<file path="src/rtl/enclave_pkg.sv">
// Shared opcode layout, op/state encodings and default widths for the enclave sequencer.
// Declarations only: no logic, no latency, no flow control.
package enclave_pkg;

  localparam int DEF_WB_WIDTH   = 32;
  localparam int DEF_DATA_WIDTH = 128;
  localparam int DEF_ADDR_WIDTH = 10;

  // Opcode word layout: [3:0] op, [13:4] base address, [23:14] word count.
  localparam int OP_LSB   = 0;
  localparam int OP_W     = 4;
  localparam int BASE_LSB = 4;
  localparam int BASE_W   = 10;
  localparam int CNT_LSB  = 14;
  localparam int CNT_W    = 10;

  typedef enum logic [OP_W-1:0] {
    OP_NOP    = 4'd0,
    OP_LOAD   = 4'd1,
    OP_RUN    = 4'd2,
    OP_READ   = 4'd3,
    OP_CLRERR = 4'd4
  } op_e;

  typedef enum logic [2:0] {
    ST_IDLE,
    ST_LOAD,
    ST_RUN,
    ST_RD_ADDR,
    ST_RD_WAIT,
    ST_DRAIN
  } state_e;

endpackage

</file>
<file path="src/rtl/enclave_beat_packer.sv">
// Packs host beats LSB-first into one wide word and unpacks a wide word back into beats.
// Latency: word_vld one cycle after the last beat; pop_dat follows the beat counter combinationally.
// Backpressure: none internally; pops are only issued by the caller while its output is valid.
module enclave_beat_packer
  import enclave_pkg::*;
#(
  parameter int DATA_WIDTH = DEF_DATA_WIDTH,
  parameter int WB_WIDTH   = DEF_WB_WIDTH
) (
  input  logic                  clk,
  input  logic                  rst,
  input  logic                  clear,
  input  logic                  beat_vld,
  input  logic [WB_WIDTH-1:0]   beat_dat,
  output logic                  word_vld,
  output logic [DATA_WIDTH-1:0] word_dat,
  input  logic                  load,
  input  logic [DATA_WIDTH-1:0] load_dat,
  input  logic                  pop,
  output logic [WB_WIDTH-1:0]   pop_dat,
  output logic                  last_pop
);

  localparam int BEATS = DATA_WIDTH / WB_WIDTH;
  localparam int CW    = (BEATS > 1) ? $clog2(BEATS) : 1;
  localparam logic [CW-1:0] LAST = CW'(BEATS - 1);

  // One counter and one buffer serve both directions; the FSM never packs and unpacks at once.
  logic [CW-1:0]         cnt_q;
  logic [DATA_WIDTH-1:0] shift_q;
  logic [DATA_WIDTH-1:0] packed_word;
  logic                  at_last;

  assign at_last  = (cnt_q == LAST);
  assign last_pop = pop && at_last;

  always_comb begin
    packed_word = shift_q;
    pop_dat     = '0;
    for (int k = 0; k < BEATS; k++) begin
      if (cnt_q == CW'(k)) begin
        packed_word[k*WB_WIDTH +: WB_WIDTH] = beat_dat;
        pop_dat = shift_q[k*WB_WIDTH +: WB_WIDTH];
      end
    end
  end

  always_ff @(posedge clk) begin
    if (rst) begin
      cnt_q    <= '0;
      shift_q  <= '0;
      word_dat <= '0;
      word_vld <= 1'b0;
    end else begin
      word_vld <= 1'b0;
      if (clear) begin
        cnt_q   <= '0;
        shift_q <= '0;
      end else if (load) begin
        cnt_q   <= '0;
        shift_q <= load_dat;
      end else if (beat_vld || pop) begin
        cnt_q <= at_last ? '0 : cnt_q + 1'b1;
        if (beat_vld) begin
          shift_q <= packed_word;
          if (at_last) begin
            word_vld <= 1'b1;
            word_dat <= packed_word;
          end
        end
      end
    end
  end

endmodule

</file>
<file path="src/rtl/enclave_sequencer.sv">
// Host command sequencer: decodes opcodes, packs beats into SRAM words, launches the core, streams results back.
// Latency: opcode acts next cycle; mem_we 1 cycle after the 4th beat; a read word reaches the host 2 cycles after its address.
// Backpressure: each result beat holds until out_pop; ENCLAVE_SEQ_TIMEOUT_EN adds a 16-bit RUN watchdog.
module enclave_sequencer
  import enclave_pkg::*;
#(
  parameter int DATA_WIDTH = DEF_DATA_WIDTH,
  parameter int WB_WIDTH   = DEF_WB_WIDTH,
  parameter int ADDR_WIDTH = DEF_ADDR_WIDTH
) (
  input  logic                  wb_clk_i,
  input  logic                  wb_rst_i,
  input  logic                  config_en,
  input  logic                  input_ready,
  input  logic [WB_WIDTH-1:0]   wishbone_data,
  input  logic                  out_pop,
  output logic                  output_ready,
  output logic [WB_WIDTH-1:0]   wishbone_output,
  output logic                  mem_we,
  output logic [ADDR_WIDTH-1:0] mem_addr,
  output logic [DATA_WIDTH-1:0] mem_wdata,
  input  logic [DATA_WIDTH-1:0] mem_rdata,
  output logic                  core_start,
  output logic [ADDR_WIDTH-1:0] core_base,
  output logic [ADDR_WIDTH-1:0] core_len,
  input  logic                  core_done,
  output logic                  busy,
  output logic                  err
);

  state_e                state_q, state_d;
  logic [ADDR_WIDTH-1:0] addr_q, addr_d;
  logic [CNT_W-1:0]      remain_q, remain_d;
  logic                  err_q, err_d;
  logic                  start_q, start_d;
  logic [ADDR_WIDTH-1:0] base_q, base_d;
  logic [ADDR_WIDTH-1:0] len_q, len_d;

  logic [OP_W-1:0]       cfg_op;
  logic [ADDR_WIDTH-1:0] cfg_base;
  logic [CNT_W-1:0]      cfg_cnt;

  logic pack_clear, pack_beat, unpack_load, drain_pop;
  logic word_vld, last_pop;
  logic [WB_WIDTH-1:0] pop_dat;
  logic err_set, err_clr;
  logic run_timeout;

  assign cfg_op   = wishbone_data[OP_LSB +: OP_W];
  assign cfg_base = ADDR_WIDTH'(wishbone_data[BASE_LSB +: BASE_W]);
  assign cfg_cnt  = wishbone_data[CNT_LSB +: CNT_W];

`ifdef ENCLAVE_SEQ_TIMEOUT_EN
  // wd_q is the index of the current RUN cycle; the 65535th cycle is the last one allowed.
  localparam logic [15:0] WD_LAST = 16'hFFFE;
  logic [15:0] wd_q;

  always_ff @(posedge wb_clk_i) begin
    if (wb_rst_i || state_q != ST_RUN) wd_q <= '0;
    else                               wd_q <= wd_q + 16'd1;
  end

  assign run_timeout = (wd_q == WD_LAST);
`else
  assign run_timeout = 1'b0;
`endif

  always_comb begin
    state_d     = state_q;
    addr_d      = addr_q;
    remain_d    = remain_q;
    err_d       = err_q;
    start_d     = 1'b0;
    base_d      = base_q;
    len_d       = len_q;
    pack_clear  = 1'b0;
    pack_beat   = 1'b0;
    unpack_load = 1'b0;
    drain_pop   = 1'b0;
    err_clr     = 1'b0;
    err_set     = (config_en && state_q != ST_IDLE) || (input_ready && state_q != ST_LOAD);

    case (state_q)
      ST_IDLE: begin
        if (config_en) begin
          case (cfg_op)
            OP_NOP:    ;
            OP_CLRERR: err_clr = 1'b1;
            OP_LOAD, OP_RUN, OP_READ: begin
              if (cfg_cnt == '0) begin
                err_set = 1'b1;
              end else begin
                addr_d   = cfg_base;
                remain_d = cfg_cnt;
                if (cfg_op == OP_LOAD) begin
                  state_d    = ST_LOAD;
                  pack_clear = 1'b1;
                end else if (cfg_op == OP_RUN) begin
                  state_d = ST_RUN;
                  start_d = 1'b1;
                  base_d  = cfg_base;
                  len_d   = ADDR_WIDTH'(cfg_cnt);
                end else begin
                  state_d = ST_RD_ADDR;
                end
              end
            end
            default:   err_set = 1'b1;
          endcase
        end
      end
      ST_LOAD: begin
        pack_beat = input_ready;
        // The address advances only after the write cycle so mem_addr is stable during mem_we.
        if (word_vld) begin
          addr_d   = addr_q + 1'b1;
          remain_d = remain_q - 1'b1;
          if (remain_q == CNT_W'(1)) state_d = ST_IDLE;
        end
      end
      ST_RUN: begin
        if (core_done) begin
          state_d = ST_IDLE;
        end else if (run_timeout) begin
          err_set = 1'b1;
          state_d = ST_IDLE;
        end
      end
      ST_RD_ADDR: state_d = ST_RD_WAIT;
      ST_RD_WAIT: begin
        unpack_load = 1'b1;
        state_d     = ST_DRAIN;
      end
      ST_DRAIN: begin
        drain_pop = out_pop;
        if (last_pop) begin
          remain_d = remain_q - 1'b1;
          if (remain_q == CNT_W'(1)) begin
            state_d = ST_IDLE;
          end else begin
            addr_d  = addr_q + 1'b1;
            state_d = ST_RD_ADDR;
          end
        end
      end
      default: state_d = ST_IDLE;
    endcase

    // A simultaneous protocol error wins over CLRERR.
    if (err_clr) err_d = 1'b0;
    if (err_set) err_d = 1'b1;
  end

  always_ff @(posedge wb_clk_i) begin
    if (wb_rst_i) begin
      state_q  <= ST_IDLE;
      addr_q   <= '0;
      remain_q <= '0;
      err_q    <= 1'b0;
      start_q  <= 1'b0;
      base_q   <= '0;
      len_q    <= '0;
    end else begin
      state_q  <= state_d;
      addr_q   <= addr_d;
      remain_q <= remain_d;
      err_q    <= err_d;
      start_q  <= start_d;
      base_q   <= base_d;
      len_q    <= len_d;
    end
  end

  enclave_beat_packer #(
    .DATA_WIDTH(DATA_WIDTH),
    .WB_WIDTH  (WB_WIDTH)
  ) u_packer (
    .clk     (wb_clk_i),
    .rst     (wb_rst_i),
    .clear   (pack_clear),
    .beat_vld(pack_beat),
    .beat_dat(wishbone_data),
    .word_vld(word_vld),
    .word_dat(mem_wdata),
    .load    (unpack_load),
    .load_dat(mem_rdata),
    .pop     (drain_pop),
    .pop_dat (pop_dat),
    .last_pop(last_pop)
  );

  assign output_ready    = (state_q == ST_DRAIN);
  assign wishbone_output = output_ready ? pop_dat : '0;
  assign mem_we          = word_vld;
  assign mem_addr        = addr_q;
  assign core_start      = start_q;
  assign core_base       = base_q;
  assign core_len        = len_q;
  assign busy            = (state_q != ST_IDLE);
  assign err             = err_q;

endmodule

</file>
<file path="config.mk">
export PLATFORM = asap7
export DESIGN_NAME = enclave_sequencer
export DESIGN_NICKNAME = d
export VERILOG_FILES = /design/src/rtl/enclave_pkg.sv /design/src/rtl/enclave_beat_packer.sv /design/src/rtl/enclave_sequencer.sv
export SDC_FILE = /design/constraint.sdc
export NUM_CORES = 1
export LEC_CHECK = 0
export ABC_AREA = 1
export BUFFER_PORTS_ARGS = -buffer_cell BUFx4_ASAP7_75t_R
export CAP_MARGIN = 20
export CORE_ASPECT_RATIO = 0.7
export CORE_MARGIN = 1
export CORE_UTILIZATION = 46
export CORNER = TC
export DETAILED_ROUTE_END_ITERATION = 10
export PLACE_DENSITY = 0.7
export SLEW_MARGIN = 20
export SYNTH_ARGS = -nofsm -noshare
export SYNTH_HDL_FRONTEND = slang
export SYNTH_SLANG_ARGS = --single-unit
</file>
<file path="constraint.sdc">
# times in ps, capacitances in fF
create_clock -name wb_clk_i -period 1007 [get_ports wb_clk_i]
set_input_delay 201.4 -clock wb_clk_i [delete_from_list [all_inputs] [get_ports wb_clk_i]]
set_output_delay 201.4 -clock wb_clk_i [all_outputs]
set_load 1 [all_outputs]
</file>
<file path="asap7_excerpts/config.mk">
# Some lines of asap7/config.mk
# The design's config.mk overrides what is set with ?=.
export DONT_USE_CELLS          = *x1p*_ASAP7* *xp*_ASAP7*
export DONT_USE_CELLS          += SDF* ICG*
export PLACE_DENSITY ?= 0.60
export MIN_ROUTING_LAYER       ?= M2
export MIN_CLK_ROUTING_LAYER   ?= M4
export MAX_ROUTING_LAYER       ?= M7
</file>
<file path="asap7_excerpts/tech.lef">
# Some lines of asap7/lef/asap7_tech_1x_201209.lef
LAYER M2
  TYPE ROUTING ;
  DIRECTION HORIZONTAL ;
  WIDTH 0.018 ;
  PITCH 0.045 0.036 ;
END M2
LAYER M3
  TYPE ROUTING ;
  DIRECTION VERTICAL ;
  PITCH 0.036 ;
  WIDTH 0.018 ;
END M3
LAYER M4
  TYPE ROUTING ;
  DIRECTION HORIZONTAL ;
  PITCH 0.048 ;
  WIDTH 0.024 ;
END M4
LAYER M5
  TYPE ROUTING ;
  DIRECTION VERTICAL ;
  PITCH 0.048 ;
  WIDTH 0.024 ;
END M5
LAYER M6
  TYPE ROUTING ;
  DIRECTION HORIZONTAL ;
  PITCH 0.064 ;
  WIDTH 0.032 ;
END M6
LAYER M7
  TYPE ROUTING ;
  DIRECTION VERTICAL ;
  PITCH 0.064 ;
  WIDTH 0.032 ;
  TYPE ROUTING ;
  DIRECTION VERTICAL ;
END M7
# Some lines of asap7/lef/asap7sc7p5t_28_R_1x_220121a.lef
SITE asap7sc7p5t
  CLASS CORE ;
  SIZE 0.054 BY 0.270 ;
END asap7sc7p5t
</file>
<file path="asap7_excerpts/setRC.tcl">
# Some lines of asap7/setRC.tcl
# Resistance in kohm and capacitance in fF, per um of wire. Final timing uses extracted values instead.
set_layer_rc -layer M2 -resistance 4.62311E-02 -capacitance 1.84542E-01
set_layer_rc -layer M3 -resistance 3.63251E-02 -capacitance 1.53955E-01
set_layer_rc -layer M4 -resistance 2.03083E-02 -capacitance 1.89434E-01
set_layer_rc -layer M5 -resistance 1.93005E-02 -capacitance 1.71593E-01
set_layer_rc -layer M6 -resistance 1.18619E-02 -capacitance 1.76146E-01
set_layer_rc -layer M7 -resistance 1.25311E-02 -capacitance 1.47030E-01
set_wire_rc -signal -resistance 3.23151E-02 -capacitance 1.73323E-01
set_wire_rc -clock -resistance 5.13971E-02 -capacitance 1.44549E-01
</file>
<file path="asap7_excerpts/cells.lib">
/* An excerpt, not the whole library; the values are those that the flow read. It holds, for a
   selection of cell families, the type with the most instances after synthesis of the first run.
   Some cells of the worst setup path after synthesis of the first run are included. Some of that
   path's arcs have their delay table, with only the index points near the path's slews and loads.
   All files have the units and conditions of the first. Everything else is left out. */
/* asap7/lib/NLDM/asap7sc7p5t_INVBUF_RVT_TT_nldm_220122.lib.gz */
library (asap7sc7p5t_INVBUF_RVT_TT_nldm_211120) {
  delay_model : table_lookup;
  capacitive_load_unit (1,ff);
  leakage_power_unit : "1pW";
  time_unit : "1ps";
  voltage_unit : "1V";
  nom_temperature : 25;
  nom_voltage : 0.7;
  operating_conditions (PVT_0P7V_25C) {
    process : 1;
    temperature : 25;
    voltage : 0.7;
  }
  lu_table_template (delay_template_7x7_x1) {
    variable_1 : input_net_transition;
    variable_2 : total_output_net_capacitance;
  }
  cell (BUFx2_ASAP7_75t_R) {
    area : 0.0729;
    pin (Y) {
      direction : output;
      function : "A";
      timing () {
        related_pin : "A";
        timing_sense : positive_unate;
        timing_type : combinational;
        cell_rise (delay_template_7x7_x1) {
          index_1 ("20, 40, 80");
          index_2 ("5.76, 11.52");
          values ( \
            "31.5351, 43.0399", \
            "37.1229, 48.6769", \
            "44.615, 56.2311" \
          );
        }
      }
    }
    pin (A) {
      direction : input;
      capacitance : 0.534279;
      rise_capacitance : 0.534279;
      fall_capacitance : 0.53423;
    }
  }
  cell (BUFx3_ASAP7_75t_R) {
    area : 0.08748;
    pin (Y) {
      direction : output;
      function : "A";
      timing () {
        related_pin : "A";
        timing_sense : positive_unate;
        timing_type : combinational;
        cell_fall (delay_template_7x7_x1) {
          index_1 ("20, 40");
          index_2 ("2.88, 5.76, 11.52, 23.04");
          values ( \
            "24.2364, 27.9728, 34.4761, 47.1618", \
            "30.5576, 34.4179, 41.1153, 53.6814" \
          );
        }
      }
    }
    pin (A) {
      direction : input;
      capacitance : 0.62959;
      rise_capacitance : 0.62959;
      fall_capacitance : 0.629566;
    }
  }
  cell (INVx1_ASAP7_75t_R) {
    area : 0.04374;
    leakage_power () {
      value : 51.1588;
    }
    pin (Y) {
      direction : output;
      function : "!A";
      timing () {
        related_pin : "A";
        timing_sense : negative_unate;
        timing_type : combinational;
        cell_rise (delay_template_7x7_x1) {
          index_1 ("20, 40, 80");
          index_2 ("2.88, 5.76");
          values ( \
            "21.1646, 32.4575", \
            "28.2361, 39.9619", \
            "38.7407, 54.3196" \
          );
        }
      }
    }
    pin (A) {
      direction : input;
      capacitance : 0.619928;
      rise_capacitance : 0.619928;
      fall_capacitance : 0.619647;
    }
  }
}
/* asap7/lib/NLDM/asap7sc7p5t_OA_RVT_TT_nldm_211120.lib.gz */
library (asap7sc7p5t_OA_RVT_TT_nldm_211120) {
  lu_table_template (delay_template_7x7_x1) {
    variable_1 : input_net_transition;
    variable_2 : total_output_net_capacitance;
  }
  cell (OA21x2_ASAP7_75t_R) {
    area : 0.10206;
    leakage_power () {
      value : 177.822;
    }
    pin (Y) {
      direction : output;
      function : "(A1 * B) + (A2 * B)";
      timing () {
        related_pin : "A1";
        timing_sense : positive_unate;
        timing_type : combinational;
        cell_fall (delay_template_7x7_x1) {
          index_1 ("10, 20, 40");
          index_2 ("1.44, 2.88");
          values ( \
            "25.1168, 28.5936", \
            "27.6404, 31.1131", \
            "32.2388, 35.7356" \
          );
        }
      }
    }
    pin (A1) {
      direction : input;
      capacitance : 0.554684;
      rise_capacitance : 0.547145;
      fall_capacitance : 0.554684;
    }
    pin (A2) {
      direction : input;
      capacitance : 0.584891;
      rise_capacitance : 0.583924;
      fall_capacitance : 0.584891;
    }
    pin (B) {
      direction : input;
      capacitance : 0.572654;
      rise_capacitance : 0.572654;
      fall_capacitance : 0.565111;
    }
  }
}
/* asap7/lib/NLDM/asap7sc7p5t_SEQ_RVT_TT_nldm_220123.lib */
library (asap7sc7p5t_SEQ_RVT_TT_nldm_220123) {
  lu_table_template (delay_template_7x7) {
    variable_1 : input_net_transition;
    variable_2 : total_output_net_capacitance;
  }
  cell (DFFHQNx1_ASAP7_75t_R) {
    area : 0.2916;
    leakage_power () {
      value : 229.737;
    }
    pin (QN) {
      direction : output;
      function : "IQN";
      timing () {
        related_pin : "CLK";
        timing_sense : non_unate;
        timing_type : rising_edge;
        cell_fall (delay_template_7x7) {
          index_1 ("5, 10, 20");
          index_2 ("0.72, 1.44");
          values ( \
            "45.3965, 50.6291", \
            "47.1353, 52.3665", \
            "50.4067, 55.6394" \
          );
        }
      }
    }
    pin (CLK) {
      direction : input;
      capacitance : 0.474736;
      rise_capacitance : 0.474467;
      fall_capacitance : 0.474736;
    }
    pin (D) {
      direction : input;
      capacitance : 0.558822;
      rise_capacitance : 0.558822;
      fall_capacitance : 0.555706;
    }
    ff (IQN,IQNN) {
      clocked_on : "CLK";
      next_state : "!D";
    }
  }
}
/* asap7/lib/NLDM/asap7sc7p5t_SIMPLE_RVT_TT_nldm_211120.lib.gz */
library (asap7sc7p5t_SIMPLE_RVT_TT_nldm_211120) {
  lu_table_template (delay_template_7x7_x1) {
    variable_1 : input_net_transition;
    variable_2 : total_output_net_capacitance;
  }
  cell (AND2x2_ASAP7_75t_R) {
    area : 0.08748;
    pin (Y) {
      direction : output;
      function : "(A * B)";
      timing () {
        related_pin : "A";
        timing_sense : positive_unate;
        timing_type : combinational;
        cell_fall (delay_template_7x7_x1) {
          index_1 ("10, 20, 40, 80");
          index_2 ("1.44, 2.88, 5.76");
          values ( \
            "21.725, 24.9537, 30.1952", \
            "25.4196, 28.5315, 33.8085", \
            "32.0602, 35.2617, 40.5906", \
            "42.0096, 45.4473, 51.0381" \
          );
        }
      }
    }
    pin (A) {
      direction : input;
      capacitance : 0.483326;
      rise_capacitance : 0.483326;
      fall_capacitance : 0.470103;
    }
    pin (B) {
      direction : input;
      capacitance : 0.526322;
      rise_capacitance : 0.526025;
      fall_capacitance : 0.526322;
    }
  }
  cell (NAND2x1_ASAP7_75t_R) {
    area : 0.08748;
    leakage_power () {
      value : 91.2355;
    }
    pin (Y) {
      direction : output;
      function : "(!A) + (!B)";
    }
    pin (A) {
      direction : input;
      capacitance : 0.990183;
      rise_capacitance : 0.990183;
      fall_capacitance : 0.953971;
    }
    pin (B) {
      direction : input;
      capacitance : 0.990331;
      rise_capacitance : 0.988843;
      fall_capacitance : 0.990331;
    }
  }
  cell (NOR2x1_ASAP7_75t_R) {
    area : 0.08748;
    leakage_power () {
      value : 82.0628;
    }
    pin (Y) {
      direction : output;
      function : "(!A * !B)";
    }
    pin (A) {
      direction : input;
      capacitance : 1.00136;
      rise_capacitance : 0.963743;
      fall_capacitance : 1.00136;
    }
    pin (B) {
      direction : input;
      capacitance : 1.01718;
      rise_capacitance : 1.01718;
      fall_capacitance : 1.01471;
    }
  }
}
</file>
# Word-level counts from Yosys, hierarchy flattened
# Cells that the tools add are included.
[totals]
output_inout_bits = 195
register_bits = 304
wordCells = 127
[classes]
n_mux = 56
bitwise_logic = 9
addsub = 3
n_reduce_logical = 26
n_eq_ne = 22
[op_table]
columns = ["op", "n"]
rows = [
  ["two-way mux 128 bit", 3],
  ["two-way mux 32 bit", 9],
  ["two-way mux 10 bit", 11],
  ["case mux 10 bit (3 select lines)", 2],
  ["two-way mux 3 bit", 7],
  ["two-way mux 1 bit", 19],
  ["case mux 3 bit (6 select lines)", 1],
  ["AND reduction 7 bit", 2],
  ["AND reduction 6 bit", 2],
  ["adder 10 x 1 -> 10 bit (second input constant)", 1],
  ["== test 10 x 1 -> 1 bit (second input constant)", 1],
  ["logical NOT 10 bit", 1],
  ["inequality test 2 bit (second input constant)", 5],
  ["subtractor 10 x 1 -> 10 bit (second input constant)", 1],
  ["inverter 1 bit", 9],
  ["== test 4 x 2 -> 1 bit (second input constant)", 2],
  ["== test 3 x 2 -> 1 bit (second input constant)", 2],
  ["== test 3 bit (second input constant)", 2],
  ["two-way mux 2 bit", 3],
  ["inequality test 2 x 1 -> 1 bit (second input constant)", 3],
  ["nonzero test 2 bit", 3],
  ["nonzero test 3 bit", 2],
  ["OR reduction 3 bit", 2],
  ["OR reduction 6 bit", 1],
  ["other kinds (17)", 22],
]

# Longest topological paths before layout
# Gate-level depths: netlist of the first run.
[logic_depth]
depth_word = 8
depth_mapped = 11

# Modules after synthesis
# A second synthesis of the first run with hierarchy kept.
[unflattened]
hier_cells = 2444
area_unflattened_um2 = 296.164
[by_module_without_submodules]
columns = ["mod", "cells_per_inst", "area_per_inst_um2", "instances", "seq_area_each_um2"]
rows = [
  ["enclave_beat_packer", 2022, 248.837, 1, 75.524],
  ["enclave_sequencer", 422, 47.327, 1, 13.122],
]

# Worst setup path after synthesis of the first run
# OpenSTA, ideal clock, no wires.
[synth_path]
path_kind = "register to output"
start = "register u_packer.cnt_q[1]"
end = "output wishbone_output[10]"
arrival_ps = 283.5
stages_incl_launch_ff = 9
setup_slack_ps = 522.1
cell_sequence = "DFFHQNx1 BUFx2 AND2x2 BUFx2 BUFx3 INVx1 BUFx2 OAI22x1 OA21x2"
[synth_between]
elab_chain_cells = 6
elab_cells_between_ends = 9
[synth_rtl]
columns = ["element", "line_no", "source"]
rows = [
  ["start, declared", "enclave_beat_packer.sv:29", "logic [CW-1:0] cnt_q;"],
  ["start signal, assigned", "enclave_beat_packer.sv:63", "cnt_q <= at_last ? '0 : cnt_q + 1'b1;"],
  ["logical NOT 2 bit", "enclave_beat_packer.sv:41", "if (cnt_q == CW'(k)) begin"],
  ["two-way mux 32 bit (3 in a row)", "enclave_beat_packer.sv:41", ""],
  ["two-way mux 32 bit *", "enclave_beat_packer.sv:41", ""],
  ["two-way mux 32 bit *", "enclave_sequencer.sv:193", "assign wishbone_output = output_ready ? pop_dat : '0;"],
  ["end, declared", "enclave_sequencer.sv:18", "output logic [WB_WIDTH-1:0] wishbone_output,"],
]
# Every way passes the cells marked *; elsewhere a longest branch is shown, timed or not.

# Worst setup path after layout of the first run
[layout_path]
start = "register u_packer.cnt_q[1]"
end = "output wishbone_output[3]"
# Same word-level chain as after synthesis.

# Use of the excerpt's cells after synthesis of the first run
[synth_cell_usage]
columns = ["cell", "n", "area_um2"]
rows = [
  ["OA21x2", 439, 44.804],
  ["DFFHQNx1", 304, 88.646],
  ["NOR2x1", 224, 19.596],
  ["INVx1", 193, 8.442],
  ["NAND2x1", 155, 13.559],
  ["BUFx2", 132, 9.623],
  ["AND2x2", 20, 1.750],
  ["BUFx3", 7, 0.612],
  ["other types (24)", 411, 50.578],
  ["total", 1885, 237.610],
]

# Worst setup path after synthesis of the first run, arc by arc
# OpenSTA, ideal clock, no wires.
[synth_launch]
path_kind = "register to output"
launch_clock_arrival_ps = 0.0
[synth_arcs]
columns = ["cell", "pins", "edge_in_out", "in_slew_ps", "load_fF", "arc_delay_ps", "t_out_ps"]
rows = [
  ["DFFHQNx1", "CLK to QN", "rise to fall", 0.0, 0.53, 42.3, 42.3],
  ["BUFx2", "A to Y", "fall to fall", 17.1, 5.99, 31.4, 73.7],
  ["AND2x2", "A to Y", "fall to fall", 24.5, 1.07, 26.1, 99.8],
  ["BUFx2", "A to Y", "fall to fall", 9.1, 7.84, 31.7, 131.5],
  ["BUFx3", "A to Y", "fall to fall", 30.4, 8.86, 34.9, 166.4],
  ["INVx1", "A to Y", "fall to rise", 24.6, 3.71, 26.1, 192.4],
  ["BUFx2", "A to Y", "rise to rise", 37.0, 10.54, 45.9, 238.3],
  ["OAI22x1", "A1 to Y", "rise to fall", 49.8, 0.55, 18.7, 257.0],
  ["OA21x2", "A1 to Y", "fall to fall", 20.0, 1.00, 26.6, 283.5],
]
[synth_path_end]
arrival_ps = 283.5
required_ps = 805.6
setup_slack_ps = 522.1

==> results of run 1 <==
==> cells in the final DEF (no fill, tap or decap), types with 15 or more instances in the layout <==
cell                  netlist  routed
AND2x2_ASAP7_75t_R         20      20
AND3x1_ASAP7_75t_R         15      15
AO21x1_ASAP7_75t_R         59      59
AO22x1_ASAP7_75t_R         96      96
AOI21x1_ASAP7_75t_R        38      38
BUFx16f_ASAP7_75t_R         0      21
BUFx4_ASAP7_75t_R           1     360
DFFHQNx1_ASAP7_75t_R      304     304
INVx1_ASAP7_75t_R         193     190
NAND2x1_ASAP7_75t_R       155     155
NOR2x1_ASAP7_75t_R        224     224
OA211x2_ASAP7_75t_R        25      25
OA21x2_ASAP7_75t_R        439     439
OAI21x1_ASAP7_75t_R        29      29
OAI22x1_ASAP7_75t_R        65      65
==> routing by layer <==
| metal | GRT usage [%] | share of wire, % | up-vias | wire length [um] |
|---|---|---|---|---|
| M1 | - | - | 6837 | - |
| M2 | 30.8 | 38 | 10400 | 2650 |
| M3 | 26.5 | 47 | 1323 | 3300 |
| M4 | 4.26 | 11 | 293 | 779 |
| M5 | 3.29 | 4.6 | 4 | 324 |
| M6 | 0 | 0 | 0 | 0 |
| M7 | 0 | 0 | - | 0 |
==> state kept, by name, indices dropped and copies added (netlist names) <==
| register | cells |
|---|---|
| core_start | 1 |
| u_packer.cnt_q | 2 |
| core_len | 10 |
| u_packer.word_dat | 128 |
| u_packer.word_vld | 1 |
| err | 1 |
| core_base | 10 |
| u_packer.shift_q | 128 |
| mem_addr | 10 |
| state_q | 3 |
| remain_q | 10 |
==> Yosys cell counts, drive strengths merged, types with 13 or more instances <==
cell type	n	share of area [%]
AO21	59	2.2
AO22	96	5.3
OA211	25	1.2
DFFHQN	304	37
NOR2	228	8.5
OAI22	65	4.0
AND3	15	0.55
AOI211	13	0.96
AOI21	38	1.9
INV	199	3.7
OA21	439	19
OAI21	29	1.4
BUF	154	5.2
NAND2	158	5.9
AND2	20	0.74
==> kinds of logic (layout without fill, tap and decap cells) <==
| group | count (synthesis) | in the layout |
|---|---|---|
| compound gates | 772 | 772 |
| xor+xnor | 8 | 8 |
| buf+inv | 353 | 613 |
| flops | 304 | 304 |
| simple gates | 448 | 448 |
==> path summary, 6_finish.rpt <==
check	slack [ps]	end	from	cells past startpoint
max	253	wishbone_output[3]	u_packer.cnt_q[1]$_SDFFE_PP0P_	6
min	53	core_len[2]$_SDFFE_PP0P_	core_len[2]$_SDFFE_PP0P_	1
max reg2reg	387	u_packer.shift_q[101]$_SDFFE_PP0P_	u_packer.cnt_q[1]$_SDFFE_PP0P_	10
min reg2reg	53	core_len[2]$_SDFFE_PP0P_	core_len[2]$_SDFFE_PP0P_	1
==> cell type report <==
type	count	area, um^2	area share, %
multi-input cells	1228	128	45.8
inverters	199	8.92	3.20
clock buffers	29	7.51	2.70
repair buffers	382	40.4	14.5
clock inverters	3	0.262	0.0942
well taps	176	5.13	1.84
flip-flops and latches	304	88.6	31.8
==> power groups by stage <==
stage	clock network, mW	logic [mW]	registers, mW
6_report	0.290	0.365	0.442
5_1_grt	0.300	0.378	0.443
4_1_cts	0.291	0.353	0.442
3_5_place_dp	0	0.352	0.454
3_3_place_gp	0	0.349	0.455
2_1_floorplan	0	0.298	0.448
==> through the flow <==
stage          cells  hold slack [ps]
2_1_floorplan   1885             51.5
3_3_place_gp    2283             53.1
3_5_place_dp    2283             53.3
4_1_cts         2315             53.3
5_1_grt         2321             55.4
6_report        2321             52.8
==> impl_metrics.sql, run 1 <==
INSERT INTO impl_metrics (metric_group, metric, value, unit) VALUES
('critical_path', 'path_buf_inv', '3', ''),
('drt', 'vias_per_cell', '8.12', ''),
('synthesis', 'syn-cell-area', '238', 'um^2'),
('synthesis', 'synth.lib_cells_used.distinct', '32', ''),
('pwr', 'power_report.internal_total', '0.718', 'mW'),
('synthesis', 'post_synth_xor_area_fraction', '0.540', '%'),
('placement', 'dp_wirelength', '4.92', 'mm'),
('floorplan', 'floorplan.initialDensity', '46.4', '%'),
('drt', 'antenna_left', '0', ''),
('clock_tree', 'cts.reportedPaths.clkPinSlew', '18', 'ps'),
('sta', 'timing.slew.headroom', '12.1', '%'),
('pwr', 'combPwrFrac', '33.3', '%'),
('sta', 'timing_worst_slew_pin_value', '281', 'ps'),
('critical_path', 'worst-endpoint-required', '806', 'ps'),
('clock_tree', 'clk_path_buf_depth', '3', ''),
('sta', 'finalCriticalPeriod', '754', 'ps'),
('critical_path', 'crit_path_cell_trace', 'AND2x2 > BUFx3 > INVx2 > OAI22x1 > OA21x2 > BUFx4', ''),
('floorplan', 'die_area', '613', 'um^2'),
('drt', 'wirelength', '7.05', 'mm'),
('sta', 'clock.fmax', '1330', 'MHz'),
('sta', 'hold_viol', '0', ''),
('critical_path', 'setup_crit_end_kind', 'output port', ''),
('pwr', 'power.density', '3930', 'nW/um^2'),
('clock_tree', 'cts_tree', 'built', ''),
('critical_path', 'cp_data_arrival_time', '552', 'ps'),
('clock_tree', 'cts_setup_buffers', '0', ''),
('sta', 'clock_skews', '8.99', 'ps'),
('placement', 'count_of_input_and_output_buffers', '360', ''),
('finish', 'syn2layout_area_growth', '17.2', '%'),
('critical_path', 'cpLargestDelayFamily', 'buffers and inverters', ''),
('placement', 'postPlaceCellArea', '269', 'um^2'),
('finish', 'post-route-util', '54.4', '%'),
('floorplan', 'ioPinCount', '361', ''),
('clock_tree', 'clock_latency', '90', 'ps'),
('run', 'max_cap_violations', '0', ''),
('pwr', 'p_clk_share', '26.4', '%'),
('synthesis', 'synth_top_flop_cell', 'DFFHQNx1_ASAP7_75t_R', ''),
('sta', 'setup_viol', '0', ''),
('sta', 'rsz_0062_raised_after_global_routing', 'false', ''),
('synthesis', 'synth_comb_area_leader', 'compound AO/OA/AOI/OAI gates', ''),
('finish', 'antenna_cells', '0', ''),
('finish', 'fraction_of_layout_cells_with_a_size_suffix_above_1', '43.1', '%'),
('pwr', 'total_switching_power', '0.378', 'mW'),
('global_route', 'grt_pass1_vias', '16800', ''),
('drt', 'post-route-drc-count', '0', ''),
('synthesis', 'synthSimpleGateAreaFrac', '17.0', '%'),
('synthesis', 'yosys_register_bits', '304', ''),
('clock_tree', 'clock_tree.htree_level_count', '1', ''),
('synthesis', 'avgSynthCellArea', '0.126', 'um^2'),
('hold_path', 'hold_class', 'reg -> reg', ''),
('finish', 'nets', '2299', ''),
('placement', 'finalWeightedCongestion', '0.594', ''),
('clock_tree', 'postCtsResizedCells', '0', ''),
('global_route', 'global_route_wire_length_before_repair', '10.1', 'mm'),
('synthesis', 'postSynthCellCount', '1885', ''),
('global_route', 'largest_net_degree_at_the_start_of_global_routing', '139', ''),
('clock_tree', 'clock-root-buffer', 'BUFx8_ASAP7_75t_R', ''),
('clock_tree', 'cts_buffers', '18', ''),
('global_route', 'global_route_overflow', '0', ''),
('sta', 'drv_slew', '0', ''),
('synthesis', 'synth-adder-area-share', '0', '%'),
('synthesis', 'synth-seq-area-share', '37.3', '%'),
('drt', 'drt_first_iter_violations', '303', ''),
('global_route', 'grtUsageTotal', '13.3', '%'),
('clock_tree', 'clock_sinks', '304', ''),
('synthesis', 'synth-compound-area-share', '36.2', '%'),
('synthesis', 'ys_warn_count', '1', ''),
('floorplan', 'placementRows', '70', ''),
('floorplan', 'dieHeight', '21.0', 'um'),
('placement', 'place_ws', '356', 'ps'),
('run_status', 'status', 'finished clean', '');
(Power assumes the default switching activity.)
==> inputs of run 2 (changes only) <==
--- a/config.mk
+++ b/config.mk
@@ -13,7 +13,7 @@
 export CORE_UTILIZATION = 46
 export CORNER = TC
 export DETAILED_ROUTE_END_ITERATION = 10
-export PLACE_DENSITY = 0.7
+export PLACE_DENSITY = 0.72
 export SLEW_MARGIN = 20
 export SYNTH_ARGS = -nofsm -noshare
 export SYNTH_HDL_FRONTEND = slang
==> constraint.sdc (replaced) <==
# times in ps, capacitances in fF
create_clock -name wb_clk_i -period 665 [get_ports wb_clk_i]
set_input_delay 133 -clock wb_clk_i [delete_from_list [all_inputs] [get_ports wb_clk_i]]
set_output_delay 133 -clock wb_clk_i [all_outputs]
set_load 1 [all_outputs]
==> impl_metrics.sql, run 2 (synthesis gave the netlist of run 1 again) <==
INSERT INTO impl_metrics (metric_group, metric, value, unit) VALUES
('run_status', 'status', 'finished clean', ''),
('drt', 'antenna_left', '0', ''),
('global_route', 'grtUsageTotal', '13.0', '%'),
('finish', 'fraction_of_layout_cells_with_a_size_suffix_above_1', '43.2', '%'),
('clock_tree', 'cts_buffers', '18', ''),
('floorplan', 'die_area', '613', 'um^2'),
('finish', 'syn2layout_area_growth', '17.0', '%'),
('clock_tree', 'clock_latency', '88', 'ps'),
('drt', 'dr_total_vias', '18500', ''),
('sta', 'rsz_0062_raised_after_global_routing', 'false', ''),
('sta', 'finalCriticalPeriod', '580', 'ps'),
('critical_path', 'path_class', 'reg -> out', ''),
('drt', 'drt-pass1-iter-count', '4', ''),
('finish', 'antenna_cells', '0', ''),
('clock_tree', 'clk_path_buf_depth', '3', ''),
('drt', 'drt_first_iter_violations', '405', ''),
('critical_path', 'setup_crit_end_kind', 'output port', ''),
('pwr', 'irDropWorstVdd', '2.93', 'mV'),
('clock_tree', 'cts.reportedPaths.clkPinSlew', '18', 'ps'),
('finish', 'final_area', '278', 'um^2'),
('critical_path', 'timing.critical_path.fanout_max', '27', ''),
('critical_path', 'startpoint_type', 'register', ''),
('floorplan', 'ioPinCount', '361', ''),
('global_route', 'grt_pass1_vias', '16700', ''),
('placement', 'dp_wirelength', '4.87', 'mm'),
('clock_tree', 'hold_fix_buffers_at_cts', '0', ''),
('clock_tree', 'clock_sinks', '304', ''),
('clock_tree', 'clock_tree.htree_level_count', '1', ''),
('floorplan', 'die_width', '29.2', 'um'),
('sta', 'fin_crit_sh', '87.3', '%'),
('sta', 'clock_skews', '8.12', 'ps'),
('sta', 'timing.slew.headroom', '22.6', '%'),
('placement', 'postPlaceCellArea', '269', 'um^2'),
('sta', 'setup_viol', '0', ''),
('run', 'max_cap_violations', '0', ''),
('clock_tree', 'cts_tree', 'built', ''),
('critical_path', 'timing.reg2reg.worst_path_depth', '5', ''),
('finish', 'top_regs', 'u_packer.shift_q x128, u_packer.word_dat x128', ''),
('placement', 'dp.cells', '2286', ''),
('placement', 'count_of_input_and_output_buffers', '360', ''),
('drt', 'm3RoutedLength', '3.15', 'mm'),
('drt', 'post-route-drc-count', '0', ''),
('placement', 'finalWeightedCongestion', '0.584', ''),
('drt', 'wirelength', '6.85', 'mm'),
('critical_path', 'cp_data_arrival_time', '447', 'ps'),
('floorplan', 'floorplan.initialDensity', '46.4', '%'),
('sta', 'setup-tns-final', '0', 'ps'),
('critical_path', 'worst-endpoint-required', '532', 'ps'),
('finish', 'layout_commonest_cell', 'OA21x2_ASAP7_75t_R', ''),
('global_route', 'largest_net_degree_at_the_start_of_global_routing', '139', ''),
('finish', 'post_layout_nonfiller_instances', '2322', ''),
('floorplan', 'dieHeight', '21.0', 'um'),
('sta', 'clock.fmax', '1720', 'MHz'),
('global_route', 'global_route_wire_length_before_repair', '9.99', 'mm'),
('drt', 'vias_per_cell', '7.95', ''),
('clock_tree', 'cts_setup_buffers', '0', ''),
('hold_path', 'worst_hold_path.num_cells', '1', ''),
('finish', 'nets', '2300', ''),
('global_route', 'global_route_overflow', '0', ''),
('hold_path', 'hold_class', 'reg -> reg', ''),
('pwr', 'power.density', '5970', 'nW/um^2'),
('sta', 'timing_worst_slew_pin_value', '248', 'ps'),
('drt', 'wl_per_cell', '2.95', 'um'),
('finish', 'final_cell_mix', 'OA21x2_ASAP7_75t_R (439), BUFx4_ASAP7_75t_R (360), DFFHQNx1_ASAP7_75t_R (304)', ''),
('floorplan', 'floorplan.core_area', '512', 'um^2'),
('floorplan', 'placementRows', '70', ''),
('drt', 'm2Wirelength', '2.62', 'mm'),
('clock_tree', 'postCtsResizedCells', '0', ''),
('finish', 'fillCellCount', '2648', ''),
('pwr', 'total_leakage_power', '293', 'nW'),
('clock_tree', 'clock-root-buffer', 'BUFx8_ASAP7_75t_R', ''),
('pwr', 'fin_total_pwr', '1.66', 'mW'),
('sta', 'drv_slew', '0', ''),
('sta', 'hold_viol', '0', ''),
('drt', 'routed-wl-m4', '756', 'um');
run 2: power breakdown:
part	internal (mW)	switching, mW
logic	0.231	0.321
clock network	0.242	0.199
registers	0.616	0.0500
total	1.09	0.570
run 2: final cells by class:
cell class	instances	area, um^2	share of cell area (%)
Clock buffer	31	7.70	2.77
Clock inverter	1	0.102	0.0367
Inverter	199	8.92	3.21
Multi-Input combinational cell	1228	128	45.9
Sequential cell	304	88.6	31.9
Tap cell	176	5.13	1.85
Timing Repair Buffer	383	39.9	14.3
run 2: stage by stage:
step | setup slack, ps | utilization, % | hold WS [ps]
floorplan | 248 | - | 51.5
global placement | 189 | 52.6 | 53.2
detailed placement | 181 | 52.6 | 53.7
CTS | 85.1 | 54.1 | 53.8
global route | 68.7 | 54.3 | 55.2
finish | 84.5 | 54.3 | 53.3
run 2: worst paths after layout:
kind,from,endpoint,slack (ps)
worst max-delay path,u_packer.cnt_q[1]$_SDFFE_PP0P_,wishbone_output[17],85
worst min-delay path,core_base[6]$_SDFFE_PP0P_,core_base[6]$_SDFFE_PP0P_,53
worst max register to register,u_packer.cnt_q[1]$_SDFFE_PP0P_,u_packer.word_dat[64]$_SDFFE_PP0P_,162
worst min register to register,core_base[6]$_SDFFE_PP0P_,core_base[6]$_SDFFE_PP0P_,53
run 2: worst max-delay path, stage by stage, from the launching register on:
cell and delay (ps):
DFFHQNx1_ASAP7_75t_R 81, NOR2x1_ASAP7_75t_R 45, INVx2_ASAP7_75t_R 86, BUFx6f_ASAP7_75t_R 52
OAI22x1_ASAP7_75t_R 21, OA21x2_ASAP7_75t_R 33, BUFx4_ASAP7_75t_R 26
run 2: metal layers:
metal | track usage, % | part of all wire (%)
M2 | 30.1 | 38
M3 | 25.6 | 46
M4 | 4.48 | 11
M5 | 3.12 | 4.4
M6 | 0.231 | 0.19
M7 | 0.186 | 0.16
==> inputs of run 3 (changes only) <==
--- a/config.mk
+++ b/config.mk
@@ -10,10 +10,10 @@
 export CAP_MARGIN = 20
 export CORE_ASPECT_RATIO = 0.7
 export CORE_MARGIN = 1
-export CORE_UTILIZATION = 46
+export CORE_UTILIZATION = 35
 export CORNER = TC
 export DETAILED_ROUTE_END_ITERATION = 10
-export PLACE_DENSITY = 0.72
+export MAX_ROUTING_LAYER = M5
 export SLEW_MARGIN = 20
 export SYNTH_ARGS = -nofsm -noshare
 export SYNTH_HDL_FRONTEND = slang
==> impl_metrics.sql, run 3 (synthesis gave the netlist of run 1 again) <==
INSERT INTO impl_metrics (metric_group, metric, value, unit) VALUES
('run_status', 'status', 'finished clean', ''),
('clock_tree', 'clk_path_buf_depth', '3', ''),
('sta', 'hold_viol', '0', ''),
('global_route', 'global_route.peak_usage_layer', 'M2', ''),
('sta', 'clock.fmax', '1750', 'MHz'),
('sta', 'fin_crit_sh', '86.2', '%'),
('clock_tree', 'postCtsResizedCells', '0', ''),
('floorplan', 'die_area', '789', 'um^2'),
('finish', 'fraction_of_layout_cells_with_a_size_suffix_above_1', '43.3', '%'),
('finish', 'multiInputGateArea', '128', 'um^2'),
('critical_path', 'r2r-start', 'state_q[1]$_SDFFE_PP0P_', ''),
('global_route', 'grt_use_m3', '21.3', '%'),
('clock_tree', 'cts.reportedPaths.clkPinSlew', '17', 'ps'),
('drt', 'antenna_left', '0', ''),
('sta', 'finalCriticalPeriod', '573', 'ps'),
('clock_tree', 'cts_setup_buffers', '0', ''),
('hold_path', 'worstHoldEndpoint', 'core_base[8]$_SDFFE_PP0P_', ''),
('finish', 'final_cell_mix', 'OA21x2_ASAP7_75t_R (439), BUFx4_ASAP7_75t_R (360), DFFHQNx1_ASAP7_75t_R (304)', ''),
('critical_path', 'setup_crit_end_kind', 'output port', ''),
('global_route', 'grtUsageTotal', '14.3', '%'),
('floorplan', 'floorplan.initialDensity', '35.4', '%'),
('critical_path', 'startpoint_type', 'register', ''),
('finish', 'sequential_cell_area', '88.6', 'um^2'),
('clock_tree', 'cts_tree', 'built', ''),
('global_route', 'global_route_wire_length_before_repair', '10.7', 'mm'),
('critical_path', 'path_class', 'reg -> out', ''),
('critical_path', 'timing.reg2reg.worst_path_depth', '9', ''),
('floorplan', 'dieHeight', '23.8', 'um'),
('clock_tree', 'hold_fix_buffers_at_cts', '0', ''),
('hold_path', 'worst_hold_path.num_cells', '1', ''),
('clock_tree', 'clock_sinks', '304', ''),
('hold_path', 'hold_wc_startpoint', 'core_base[8]$_SDFFE_PP0P_', ''),
('placement', 'count_of_input_and_output_buffers', '360', ''),
('finish', 'syn2layout_area_growth', '17.9', '%'),
('hold_path', 'hold_class', 'reg -> reg', ''),
('drt', 'vias_per_cell', '7.85', ''),
('clock_tree', 'cts_buffers', '19', ''),
('drt', 'wl_per_cell', '3.17', 'um'),
('floorplan', 'floorplan.core_area', '672', 'um^2'),
('critical_path', 'worst-endpoint-required', '532', 'ps'),
('floorplan', 'die_width', '33.1', 'um'),
('placement', 'dp.cells', '2315', ''),
('clock_tree', 'clock_tree.htree_level_count', '1', ''),
('run', 'max_cap_violations', '0', ''),
('finish', 'layout_commonest_cell', 'OA21x2_ASAP7_75t_R', ''),
('critical_path', 'cp_data_arrival_time', '440', 'ps'),
('global_route', 'grt_pass1_vias', '16600', ''),
('global_route', 'global_route.usage.m4', '3.06', '%'),
('pwr', 'total_leakage_power', '295', 'nW'),
('sta', 'rsz_0062_raised_after_global_routing', 'false', ''),
('drt', 'drt-pass1-iter-count', '4', ''),
('placement', 'dp_wirelength', '5.28', 'mm'),
('finish', 'post_layout_nonfiller_instances', '2353', ''),
('finish', 'top_regs', 'u_packer.shift_q x128, u_packer.word_dat x128', ''),
('sta', 'setup-tns-final', '0', 'ps'),
('critical_path', 'worstReg2RegEnd', 'u_packer.shift_q[87]$_SDFFE_PP0P_', ''),
('sta', 'setup_viol', '0', ''),
('placement', 'finalWeightedCongestion', '0.636', ''),
('critical_path', 'timing.critical_path.fanout_max', '35', ''),
('finish', 'fillCellCount', '3285', ''),
('drt', 'wirelength', '7.47', 'mm'),
('critical_path', 'regToRegSetupSlack', '176', 'ps'),
('clock_tree', 'clock-root-buffer', 'BUFx8_ASAP7_75t_R', ''),
('global_route', 'use_m2', '26.2', '%'),
('drt', 'dr_total_vias', '18500', ''),
('floorplan', 'placementRows', '80', ''),
('pwr', 'power.density', '5940', 'nW/um^2'),
('sta', 'timing.slew.headroom', '22.8', '%'),
('sta', 'clock_skews', '9.76', 'ps'),
('floorplan', 'ioPinCount', '361', ''),
('global_route', 'global_route_overflow', '0', ''),
('global_route', 'largest_net_degree_at_the_start_of_global_routing', '138', ''),
('finish', 'nets', '2305', ''),
('clock_tree', 'clock_latency', '94', 'ps'),
('pwr', 'irDropWorstVdd', '2.27', 'mV'),
('drt', 'post-route-drc-count', '0', ''),
('drt', 'drt_first_iter_violations', '248', ''),
('sta', 'timing_worst_slew_pin_value', '247', 'ps'),
('finish', 'antenna_cells', '0', ''),
('sta', 'drv_slew', '0', '');
[run 3: cell count changes in the layout (fill, tap and decap cells not counted), sizes merged]
cell / before / now
BUF: 414 / 415
INV: 200 / 205
[run 3: layout make-up]
cell class | count | area share (%)
repair buffers | 387 | 14.6
well taps | 201 | 2.09
clock buffers | 28 | 2.64
inverters | 199 | 3.18
clock inverters | 6 | 0.219
flip-flops and latches | 304 | 31.6
multi-input cells | 1228 | 45.6
[run 3: critical path: stages, from the launching register on]
cell	delay, ps
DFFHQNx1_ASAP7_75t_R	77
INVx3_ASAP7_75t_R	17
NOR2x2_ASAP7_75t_R	47
NAND2x1_ASAP7_75t_R	40
INVx2_ASAP7_75t_R	81
OA21x2_ASAP7_75t_R	45
BUFx4_ASAP7_75t_R	25
[run 3: worst max-delay path by stage]
stage	from	to	slack, ps
after floorplan	u_packer.cnt_q[1]$_SDFFE_PP0P_	wishbone_output[10]	248
after global placement	input_ready	u_packer.shift_q[21]$_SDFFE_PP0P_	191
after detailed placement	state_q[1]$_SDFFE_PP0P_	u_packer.word_dat[15]$_SDFFE_PP0P_	190
after CTS	state_q[1]$_SDFFE_PP0P_	wishbone_output[28]	95
after global routing	state_q[1]$_SDFFE_PP0P_	wishbone_output[28]	74
final	state_q[1]$_SDFFE_PP0P_	wishbone_output[28]	92
[run 3: per-layer routing]
metal / wire [um] / vias up
M4: 611 / 307
M5: 414 / 0
M7: 0 / -
M6: 0 / 0
M1: - / 6850
M3: 3380 / 1095
M2: 3060 / 10200
[run 3: metrics by stage]
step / util [%] / setup slack [ps] / power, mW / area, um^2 / hold WS, ps
2_1_floorplan: - / 248 / 1.13 / 238 / 51.5
3_3_place_gp: 40.2 / 191 / 1.22 / 270 / 53.2
3_5_place_dp: 40.2 / 190 / 1.23 / 270 / 53.4
4_1_cts: 41.4 / 94.6 / 1.67 / 278 / 53.5
5_1_grt: 41.7 / 74.1 / 1.71 / 280 / 54.5
6_report: 41.7 / 92.0 / 1.66 / 280 / 52.8
[run 3: power breakdown]
part | leakage, nW | internal, mW | total, mW | switching, mW
Clock | 12.2 | 0.238 | 0.450 | 0.211
Combinational | 216 | 0.228 | 0.549 | 0.320
Sequential | 66.7 | 0.617 | 0.666 | 0.0494
